$ cat src/rtl/cordic_phase_gen.sv
// cordic_phase_gen
// ----------------
// Phase-sweep generator feeding cordic_engine. One accepted configuration
// produces one burst of cfg_count angles. The burst starts at cfg_start and
// advances by cfg_step. Every emitted angle is wrapped into [-PI_Q, PI_Q),
// so the CORDIC core only ever sees angles inside its convergence range.
//
// Ports
//   clk          rising-edge clock
//   rst_n        asynchronous active-low reset
//   cfg_valid    configuration offered
//   cfg_ready    block idle, configuration accepted on cfg_valid && cfg_ready
//   cfg_start    start phase, signed Q2.21 (any value, reduced internally)
//   cfg_step     phase increment, signed Q2.21 (any value, reduced internally)
//   cfg_count    number of samples in the burst (0 allowed)
//   en           sample enable, one sample per enabled cycle
//   abort        synchronous burst cancel (wins over en)
//   angle_out    phase sample, signed Q2.21 in [-PI_Q, PI_Q)
//   angle_valid  angle_out valid this cycle
//   busy         burst in progress (state not IDLE)
//   done         one-cycle pulse at the end of a completed burst

module cordic_phase_gen #(
    parameter int W        = 24,
    parameter int FRAC     = 21,
    parameter int PI_Q     = 6588397,
    parameter int TWO_PI_Q = 13176794,
    parameter int CNT_W    = 16
) (
    input  logic             clk,
    input  logic             rst_n,
    input  logic             cfg_valid,
    output logic             cfg_ready,
    input  logic [W-1:0]     cfg_start,
    input  logic [W-1:0]     cfg_step,
    input  logic [CNT_W-1:0] cfg_count,
    input  logic             en,
    input  logic             abort,
    output logic [W-1:0]     angle_out,
    output logic             angle_valid,
    output logic             busy,
    output logic             done
);

    // Angles are widened by one integer bit (Q3.21) so that the sum of two
    // in-range angles, or an unreduced start value, cannot overflow before
    // the wrap correction is applied.
    localparam int INT_W = W - FRAC;
    typedef logic signed [INT_W+FRAC:0] ext_t;

    localparam ext_t PI_E     = ext_t'(PI_Q);
    localparam ext_t NEG_PI_E = -ext_t'(PI_Q);
    localparam ext_t TWO_PI_E = ext_t'(TWO_PI_Q);

    localparam logic [CNT_W-1:0] CNT_ZERO = CNT_W'(0);
    localparam logic [CNT_W-1:0] CNT_ONE  = CNT_W'(1);

    typedef enum logic [1:0] {
        ST_IDLE = 2'd0,
        ST_LOAD = 2'd1,
        ST_RUN  = 2'd2,
        ST_DONE = 2'd3
    } state_t;

    // Single-step range reduction into [-PI, PI). Every caller passes a value
    // within one turn of that interval, so one correction is enough.
    function automatic ext_t wrap_q(input ext_t x);
        ext_t r;
        if (x >= PI_E) begin
            r = x - TWO_PI_E;
        end else if (x < NEG_PI_E) begin
            r = x + TWO_PI_E;
        end else begin
            r = x;
        end
        return r;
    endfunction

    state_t           state_r;
    state_t           state_nxt_s;
    logic [W-1:0]     acc_r;
    logic [W-1:0]     step_r;
    logic [CNT_W-1:0] rem_r;
    logic [W-1:0]     angle_out_r;
    logic             angle_valid_r;
    logic             busy_r;
    logic             done_r;
    ext_t             ext_acc_s;
    ext_t             ext_step_s;
    ext_t             sum_s;

    // Sign-extended operands and the unreduced next accumulator value.
    always_comb begin
        ext_acc_s  = {acc_r[W-1], acc_r};
        ext_step_s = {step_r[W-1], step_r};
        sum_s      = ext_acc_s + ext_step_s;
    end

    // Next-state decode. abort only cancels LOAD and RUN.
    always_comb begin
        state_nxt_s = state_r;
        case (state_r)
            ST_IDLE: begin
                if (cfg_valid) begin
                    state_nxt_s = ST_LOAD;
                end else begin
                    state_nxt_s = ST_IDLE;
                end
            end
            ST_LOAD: begin
                if (abort) begin
                    state_nxt_s = ST_IDLE;
                end else if (rem_r != CNT_ZERO) begin
                    state_nxt_s = ST_RUN;
                end else begin
                    state_nxt_s = ST_DONE;
                end
            end
            ST_RUN: begin
                if (abort) begin
                    state_nxt_s = ST_IDLE;
                end else if (en && (rem_r == CNT_ONE)) begin
                    state_nxt_s = ST_DONE;
                end else begin
                    state_nxt_s = ST_RUN;
                end
            end
            ST_DONE: begin
                state_nxt_s = ST_IDLE;
            end
            default: begin
                state_nxt_s = ST_IDLE;
            end
        endcase
    end

    // State register.
    always_ff @(posedge clk or negedge rst_n) begin
        if (!rst_n) begin
            state_r <= ST_IDLE;
        end else begin
            state_r <= state_nxt_s;
        end
    end

    // Datapath: capture on transfer, reduce in LOAD, step and emit in RUN.
    // The raw start value is parked in acc_r and the count in rem_r until
    // LOAD, so no separate capture registers are needed.
    always_ff @(posedge clk or negedge rst_n) begin
        if (!rst_n) begin
            acc_r         <= {W{1'b0}};
            step_r        <= {W{1'b0}};
            rem_r         <= {CNT_W{1'b0}};
            angle_out_r   <= {W{1'b0}};
            angle_valid_r <= 1'b0;
            done_r        <= 1'b0;
        end else begin
            angle_valid_r <= 1'b0;
            done_r        <= 1'b0;
            case (state_r)
                ST_IDLE: begin
                    if (cfg_valid) begin
                        acc_r  <= cfg_start;
                        step_r <= cfg_step;
                        rem_r  <= cfg_count;
                    end else begin
                        acc_r  <= acc_r;
                    end
                end
                ST_LOAD: begin
                    acc_r  <= W'(wrap_q(ext_acc_s));
                    step_r <= W'(wrap_q(ext_step_s));
                end
                ST_RUN: begin
                    if (abort) begin
                        angle_valid_r <= 1'b0;
                    end else if (en) begin
                        angle_out_r   <= acc_r;
                        angle_valid_r <= 1'b1;
                        acc_r         <= W'(wrap_q(sum_s));
                        rem_r         <= rem_r - CNT_ONE;
                    end else begin
                        angle_valid_r <= 1'b0;
                    end
                end
                ST_DONE: begin
                    done_r <= 1'b1;
                end
                default: begin
                    done_r <= 1'b0;
                end
            endcase
        end
    end

    // Registered busy flag, tracks the state the FSM is entering.
    always_ff @(posedge clk or negedge rst_n) begin
        if (!rst_n) begin
            busy_r <= 1'b0;
        end else begin
            busy_r <= (state_nxt_s != ST_IDLE);
        end
    end

    assign cfg_ready   = (state_r == ST_IDLE);
    assign angle_out   = angle_out_r;
    assign angle_valid = angle_valid_r;
    assign busy        = busy_r;
    assign done        = done_r;

endmodule

$ cat config.mk
export PLATFORM = ihp-sg13g2
export DESIGN_NAME = cordic_phase_gen
export DESIGN_NICKNAME = d
export VERILOG_FILES = /design/src/rtl/cordic_phase_gen.sv
export SDC_FILE = /design/constraint.sdc
export NUM_CORES = 1
export LEC_CHECK = 0
export BUFFER_PORTS_ARGS = -buffer_cell sg13g2_buf_2
export CORE_MARGIN = 30
export CORE_UTILIZATION = 40
export DETAILED_ROUTE_END_ITERATION = 16
export PLACE_DENSITY = 0.6
export SETUP_SLACK_MARGIN = 0.2
export SKIP_LAST_GASP = 1
export SLEW_MARGIN = 20
export SYNTH_ARGS = -nofsm -noshare
export SYNTH_HDL_FRONTEND = slang
export SYNTH_SLANG_ARGS = --single-unit
$ cat constraint.sdc
create_clock -name clk -period 3.85 [get_ports clk]
set_input_delay 0.385 -clock clk [delete_from_list [all_inputs] [get_ports clk]]
set_output_delay 0.385 -clock clk [all_outputs]
set_load 0.02 [all_outputs]
# ---- After elaboration in Yosys (flattened, before gate mapping)
# Cells that the tools add are included.
dict set report classes {
  n_addsub 8
  mul 0
  div 0
  n_lt_le_gt_ge 6
  n_eq_ne 9
  shifts 0
  muxes 26
  bitwise_logic 1
  n_reduce_logical 11
}
# operator n
set op_table {}
lappend op_table {{$mux W24} 10}
lappend op_table {{$add A24 B23 Y24 const B} 3}
lappend op_table {{$pmux W24 S3} 1}
lappend op_table {{$sub A24 B23 Y24 const B} 3}
lappend op_table {{$ge A24 B24 Y1 const B} 2}
lappend op_table {{$lt A24 B24 Y1 const B} 2}
lappend op_table {{$mux W16} 3}
lappend op_table {{$pmux W24 S2} 1}
lappend op_table {{$pmux W16 S2} 1}
lappend op_table {{$add A24 B24 Y25} 1}
lappend op_table {{$ge A25 B24 Y1 const B} 1}
lappend op_table {{$lt A25 B24 Y1 const B} 1}
lappend op_table {{$eq A16 B1 Y1 const B} 1}
lappend op_table {{$reduce_bool A16 Y1} 1}
lappend op_table {{$sub A16 B1 Y16 const B} 1}
lappend op_table {{$pmux W2 S4} 1}
lappend op_table {{$mux W1} 7}
lappend op_table {{$ne A2 B2 Y1 const B} 3}
lappend op_table {{$ne A3 B3 Y1 const B} 2}
lappend op_table {{$reduce_and A3 Y1} 2}
lappend op_table {{$reduce_bool A2 Y1} 3}
lappend op_table {{$reduce_and A5 Y1} 1}
lappend op_table {{$eq A2 B2 Y1 const B} 2}
lappend op_table {{$mux W2} 2}
lappend op_table {{6 further kinds} 6}
dict set report word_totals {
  regBits 93
  latch_bits 0
  ram_bits 0
  rom_bits 0
  in_bits 69
  elab_cells 69
  memories 0
}

# ---- Logic depth before layout (Yosys ltp)
# Gate-level depths: netlist of the first run.
dict set report logic_depth {
  word_depth 7
  mapped_depth 23
}

# ---- Least setup slack after synthesis of the first run
# Ideal clock, no wire load.
dict set report synth_path {
  path_type {reg-to-reg}
  from {reg step_r[1]}
  to {reg acc_r[11]}
  setup_time_ns 0.128
  arrival_time_ns 2.552
  t_required_ns 3.722
  slack_ns 1.170
  stages_incl_launch_ff 21
  n_path_buf 4
  period_less_slack_ns 2.680
  cell_sequence {dfrbpq_1 buf_4 a22oi_1 buf_2 or3_1 a21oi_1 o21ai_1 a221oi_1 o21ai_1 buf_2 a22oi_1 nor3_1 a221oi_1 a21oi_1 xnor2_1 a221oi_1 buf_2 nand4_1 mux2_1 xnor2_1 o21ai_1}
}
dict set report synth_via {
  elab_chain_len 7
}
# item line
set synth_rtl {}
lappend synth_rtl {{start, declared} 82} ;# logic [W-1:0] step_r;
lappend synth_rtl {{start signal, assigned} 152} ;# step_r <= {W{1'b0}};
lappend synth_rtl {{start signal, assigned} 164} ;# step_r <= cfg_step;
lappend synth_rtl {{start signal, assigned} 172} ;# step_r <= W'(wrap_q(ext_step_s));
lappend synth_rtl {{$add A24 B24 Y25 (*)} 96} ;# sum_s = ext_acc_s + ext_step_s;
lappend synth_rtl {{$add A24 B23 Y24 or $lt A25 B24 Y1 (tied branches)} {72, 71}}
lappend synth_rtl {{$mux W24} 71} ;# end else if (x < NEG_PI_E) begin
lappend synth_rtl {{$mux W24 (*)} 69} ;# if (x >= PI_E) begin
lappend synth_rtl {{$mux W24 (*)} 177} ;# end else if (en) begin
lappend synth_rtl {{$mux W24 (*)} 175} ;# if (abort) begin
lappend synth_rtl {{$pmux W24 S3 (*)} 160} ;# case (state_r)
lappend synth_rtl {{end signal, assigned} 163} ;# acc_r <= cfg_start;
lappend synth_rtl {{end signal, assigned} 167} ;# acc_r <= acc_r;
lappend synth_rtl {{end signal, assigned} 180} ;# acc_r <= W'(wrap_q(sum_s));
lappend synth_rtl {{end, declared} 81} ;# logic [W-1:0] acc_r;
# Mark *: on every way between the ends. The rest lies on a longest branch, timed or not. The select of a mux whose other input is x is not followed.
# A chain may end at the register's enable or synchronous reset.

# ---- Worst setup path after layout of the first run
dict set report layout_path {
  from {reg step_r[6]}
  to {reg step_r[21]}
}
dict set report layout_via {
  elab_chain_len 4
}
# item line
set layout_rtl {}
lappend layout_rtl {{$add A24 B23 Y24} 72} ;# r = x + TWO_PI_E;
lappend layout_rtl {{$mux W24} 71}
lappend layout_rtl {{$mux W24} 69}
lappend layout_rtl {{$pmux W24 S2} 160}
# Several ways; a longest one is shown, not always the timed one. The select of a mux whose other input is x is not followed.

==> results.md, run 1 <==
- CP Capture Type: flip-flop
- Worst path arrival time: 3.53 ns
- Vias in the first global route: between 10k and 15k
- RePlAce Congestion: 0.5665
- Core footprint: 43510 um^2
- DR WL Metal3: between 20000 and 25000 um
- Fin nets: between 1.5k and 2k
- Tapcells: 0
- Worst Setup Slack, final: between 0.4 and 0.5 ns
- Number of cells on the worst reg-to-reg path: 17
- Iter 0 DRT Violations: ~730
- Chip width: approximately 270 um
- Cts bufs inserted: 17
- All-layer global routing usage: 0.08785
- HPWL after DPL: between 40000 and 50000 um
- Antenna diodes: 0
- Synth Flop Type: dfrbpq_1
- Max-Cap Viols: 0
- Cts hold-fix bufs: 0
- Tcrit/Tclk final: 0.8720
- Yosys reg bits: 93
- Main area contributors after synthesis: dfrbpq_1 26%, o21ai_1 11%, nand2_1 6.1%, a21oi_1 5.7%, a22oi_1 4.9%
- Max Clk Rate: 0.2979 GHz
- Initial antenna violation count: 0
- Via density: 6.991
- Worst Tran Pin Value: 0.5424 ns
- Clock Latency Late Sink: just over 0.3 ns
- WHS Endpoint: state_r[1]
- Run status: finished, violations left
- Post-Syn Area per Cell: 11.96 um^2
- Failing checks: max-fanout violations
- Row Count: between 50 and 60
- Synthesis Warnings: 1
- Library cells used by synthesis: 36
- Setup Skew: around 0.014 ns
- Max layer used: Metal5
- Sequential area share after synthesis: 0.2590
- Metal2 WL: 24900 um
- Metal4 routed WL: 2595 um
- Min-Delay Path Class: in2reg
- Startpoint types: flip-flop
- Mapped Nets: 1540
- CTS Root Cell: buf_8
- Reg-to-Reg End: step_r[21]
- Post-CTS resize count: 0
- Worst hold stages: 2
- Slew Limit Fails: 0
- Worst-path clk slew: about 0.030 ns
- Die Y: 269.7 um
- Drt first pass iters: 5
- Drt drc: 0
- Share of cells above drive strength 1: 0.08210
- Vias: 11.33k
- Ports: 97
- Drt wl/cell: ~31 um
- RSZ-0062 raised after global routing: no
- Reg2Reg Setup Slack: 0.49 ns
- CTS tree: built
- Crit Reg-Reg Startpoint: step_r[6]
- CP Class: reg2reg
- Setup TNS: 0 ns
- Max clock buf depth: 2
- Largest net degree at the start of global routing: 17
- Dpl ws: 0.3195 ns
- Routed Antenna Nets: 0
- Synth top area share: 0.2590
- First-pass GRT wire length: 74750 um
- Max-fanout violation count: 1
- Post-Synthesis Cells: between 1k and 1.5k
- I/O Buffers: 96
- CTS H-tree lvls: 4
- Post-Syn Area: roughly 18000 um^2
- Critical Path RT: 4.02 ns
- Area grow syn2layout: 10.23%
- Final setup fails: 0
- Worst Min Path Start: abort
- Routed wire length: 49880 um
- Crit Path Max Fanout: 8
- Most common cell in the netlist: o21ai_1
- Synth area leader: dfrbpq_1
- Hold Vio Cnt, Final: 0
- CTS sink count: 93
- Commonest cells post-synth: 207 x o21ai_1, 149 x nand2_1, 115 x buf_1
- Minimum clock period: 3.357 ns
- Relative slew slack: 0.7837
- Hold slack: 0.2420 ns
- Die Area: 72750 um^2
- Total gr overflow: 0
- Initial Util: 0.4043
-- metrics by stage --
stage / std cells / utilization / cell area (um^2)
after global placement: 1576 / 0.4236 / 18430
final: 1620 / 0.4457 / 19390
after global routing: 1620 / 0.4457 / 19390
after floorplan: 1471 / - / 17590
after detailed placement: 1576 / 0.4236 / 18430
after CTS: 1596 / 0.4412 / 19200
-- logic make-up after synthesis --
| family | after synthesis | share of synthesized area |
|---|---|---|
| XOR/XNOR | 79 | 0.06519 |
| multiplexers | 25 | 0.02579 |
| AO/OA/AOI/OAI | 475 | 0.2739 |
| buffers and inverters | 223 | 0.08902 |
| flip-flops | 93 | 0.2590 |
| AND/OR/NAND/NOR | 576 | 0.2871 |
-- sequential cells by signal, summed over array words and instances, names as in the netlist --
register / cells
acc_r: 24
state_r: 2
step_r: 24
angle_out: 24
busy: 1
angle_valid: 1
rem_r: 16
done: 1
-- worst max-delay path: stages, from the launching register on --
cell      delay (ns)
dfrbpq_1        0.28
buf_1           0.21
and2_1          0.17
nand4_1         0.16
o21ai_1         0.20
a21oi_1         0.13
o21ai_1         0.31
nand4_1         0.18
a21oi_1         0.14
nor4_1          0.11
a21oi_1         0.17
o21ai_1         0.12
a21oi_1         0.26
a221oi_1        0.15
nor4_1          0.24
mux2_1          0.21
a21oi_1         0.09
a22oi_1         0.08
-- cell type report --
| type | count | area [um^2] |
|---|---|---|
| Inverter | 85 | 466.3 |
| Sequential cell | 93 | 4556 |
| Clock buffer | 17 | 749.3 |
| Fill cell | 2831 | 24120 |
| Timing Repair Buffer | 267 | 2134 |
| Multi-Input combinational cell | 1155 | 11470 |
| Clock inverter | 3 | 16.33 |
-- timing repair --
item	CTS	global route
setup buffers	0	24
setup endpoints to repair	0	23
endpoints found under the hold margin	0	0
-- metal layers --
layer   GRT usage  vias up
Metal4   0.001423        4
Metal3     0.1424      410
Metal1          -     5594
Metal5          0        -
Metal2     0.2151     5318
-- worst max path at each step --
stage                     startpoint    endpoint  slack [ns]  depth (start not counted)
final                      step_r[6]  step_r[21]        0.49                         17
after global routing        acc_r[2]   acc_r[14]        0.22                         18
after CTS                   acc_r[1]   acc_r[11]        0.24                         16
after detailed placement    acc_r[1]   acc_r[11]        0.32                         16
after global placement      acc_r[1]   acc_r[11]        0.44                         16
after floorplan            step_r[1]   acc_r[11]        1.17                         20
-- cell usage in the layout (no fill, tap or decap), types with 9 or more instances in the layout --
cell type and n:
or2_1 15, nand4_1 37, nor2b_1 9, and2_1 37
nand2b_1 15, nor3_1 58, nor2_1 107, a22oi_1 79
nand2_1 149, nand3_1 86, buf_1 162, inv_1 86
or3_1 10, mux2_1 25, a21o_1 34, xnor2_1 59
a21oi_1 110, xor2_1 20, nor4_1 17, dfrbpq_1 93
and3_1 10, buf_2 104, o21ai_1 207, a221oi_1 43
buf_16 16
Power of run 1 is left out: the tool's default activity adds up to more than one toggle a clock period on the data nets, which glitch-free logic cannot reach.
==> run 2, diff against run 1 <==
--- a/config.mk
+++ b/config.mk
@@ -5,11 +5,12 @@
 export SDC_FILE = /design/constraint.sdc
 export NUM_CORES = 1
 export LEC_CHECK = 0
+export ABC_AREA = 1
 export BUFFER_PORTS_ARGS = -buffer_cell sg13g2_buf_2
 export CORE_MARGIN = 30
 export CORE_UTILIZATION = 40
 export DETAILED_ROUTE_END_ITERATION = 16
-export PLACE_DENSITY = 0.6
+export PLACE_DENSITY = 0.61
 export SETUP_SLACK_MARGIN = 0.2
 export SKIP_LAST_GASP = 1
 export SLEW_MARGIN = 20
==> results.md, run 2 <==
- Run status: finished, violations left
- Failing checks: max-fanout violations
- Die Y: 256.9 um
- Final setup fails: 0
- Most common cell in the netlist: nand2_1
- Crit Path Max Fanout: 8
- Drt wl/cell: 24.71 um
- Cell family with most CP delay: simple AND/OR/NAND/NOR gates
- Minimum clock period: 3.325 ns
- Max-Cap Viols: 0
- Drt drc: 0
- CP Capture Type: flip-flop
- Fin nets: 1539
- Post-Syn Area: 15510 um^2
- Area grow syn2layout: 9.370%
- Min-Delay Path Class: in2reg
- Via density: a little under 6
- Initial antenna violation count: 0
- Max Clk Rate: ~0.30 GHz
- Clock Latency Late Sink: roughly 0.30 ns
- Layout fillers: 2526
- Metal4 routed WL: 1009 um
- Synthesis Warnings: 1
- CTS Root Cell: buf_8
- Sequential area share after synthesis: 0.2938
- Ports: 97
- Chip width: 256.9 um
- Largest net degree at the start of global routing: 17
- Commonest cells post-synth: 287 x nand2_1, 158 x inv_1, 134 x o21ai_1
- Critical Path Max Stage Delay: roughly 0.30 ns
- Initial Util: 0.4019
- Hold Vio Cnt, Final: 0
- All-layer global routing usage: 0.07243
- First-pass GRT wire length: roughly 56000 um
- Share of cells above drive strength 1: 0.1108
- Most common cell after layout, fill and taps aside: nand2_1
- Crit path top cell by count: nand2_2
- Total gr overflow: 0
- Worst Tran Pin Value: 0.4381 ns
- Critical Path RT: 4.03 ns
- Crit-path slowest cell: dfrbpq_1
- Number of cells on the worst reg-to-reg path: 33
- Cts hold-fix bufs: 0
- Critical Path Stages: 33
- Max layer used: Metal5
- Vias in the first global route: 8916
- Post-Synthesis Cells: 1353
- Antenna diodes: 0
- Setup Skew: approximately 0.0073 ns
- Worst-path clk slew: roughly 0.030 ns
- Mapped Nets: 1422
- CTS H-tree lvls: 4
- Main area contributors after synthesis: dfrbpq_1 29%, nand2_1 13%, o21ai_1 7.8%, nor2_1 5.8%, a21oi_1 5.7%
- Max clock buf depth: 2
- Worst hold stages: 2
- CTS tree: built
- Cts bufs inserted: 17
- Row Count: 52
- Slew Limit Fails: 0
- Routed Antenna Nets: 0
- Metal2 WL: 17240 um
- Iter 0 DRT Violations: ~380
- RePlAce Congestion: approximately 0.5
- Synth area leader: dfrbpq_1
- Worst path arrival time: about 3.5 ns
- HPWL after DPL: 30520 um
- CTS sink count: 93
- Tcrit/Tclk final: 0.8636
- Core footprint: 38590 um^2
- Vias: 8726
- Post-Syn Area per Cell: 11.46 um^2
- RSZ-0062 raised after global routing: yes
- Relative slew slack: 0.8253
- Synth Flop Type: dfrbpq_1
- Max-fanout violation count: 1
- Startpoint types: flip-flop
- I/O Buffers: 96
- Most frequent cells in the layout: 286 x nand2_1, 161 x inv_1, 134 x o21ai_1
- Drt first pass iters: 4
- Buf/Inv on CP: 2
- Setup TNS: 0 ns
- Library cells used by synthesis: 34
- DR WL Metal3: 18080 um
- Synth top area share: 0.2938
- Tapcells: 0
- Die Area: around 66000 um^2
- Routed wire length: 36350 um
- CP Class: reg2reg
- Yosys reg bits: 93
[run 2: repair_timing]
action | CTS | global route
resized for setup | 0 | 2
setup buffers | 0 | 0
setup endpoints to repair | 0 | 3
[run 2: path summary, 6_finish.rpt]
path / start / end / slack [ns]
worst max-delay path: acc_r[6] / acc_r[23] / 0.53
worst min-delay path: abort / state_r[1] / 0.22
worst max register to register: acc_r[6] / acc_r[23] / 0.53
worst min register to register: angle_out[19] / angle_out[19] / 0.28
max in group asynchronous: rst_n / step_r[8] / 2.51
min in group asynchronous: rst_n / angle_out[22] / 0.29
[run 2: final cells by class]
cell class,instances,area (um^2),area share
sequential,93,4556,0.2686
multi-input combinational,1024,9317,0.5493
timing repair buffer,173,1432,0.08439
clock inverter,3,16.33,0.0009627
clock buffer,17,749.3,0.04418
inverter,161,892.7,0.05263
[run 2: kinds of logic after synthesis]
kind of cell / after synthesis / share of synthesized area
DFF: 93 / 0.2938
muxes: 3 / 0.003510
buffers and inverters: 236 / 0.1058
and+or+nand+nor: 668 / 0.3537
xor gates and xnor gates: 63 / 0.05896
AOI/OAI and AO/OA: 290 / 0.1843
[run 2: metal layers]
metal,global-route usage,vias up
Metal1,-,4707
Metal4,0.001638,3
Metal5,0,-
Metal2,0.1573,3871
Metal3,0.1329,145
[run 2: per-stage QoR]
step	cell area [um^2]	worst slack, ns	hold slack, ns	util	std cells
after floorplan	15510	1.275	0.2711	-	1353
after global placement	16190	0.5826	0.2788	0.4196	1451
after detailed placement	16190	0.5529	0.2803	0.4196	1451
after CTS	16960	0.5220	0.1965	0.4394	1471
after global routing	16960	0.1999	0.1990	0.4396	1471
final	16960	0.5251	0.2187	0.4396	1471
Power of run 2 is left out for the same reason.
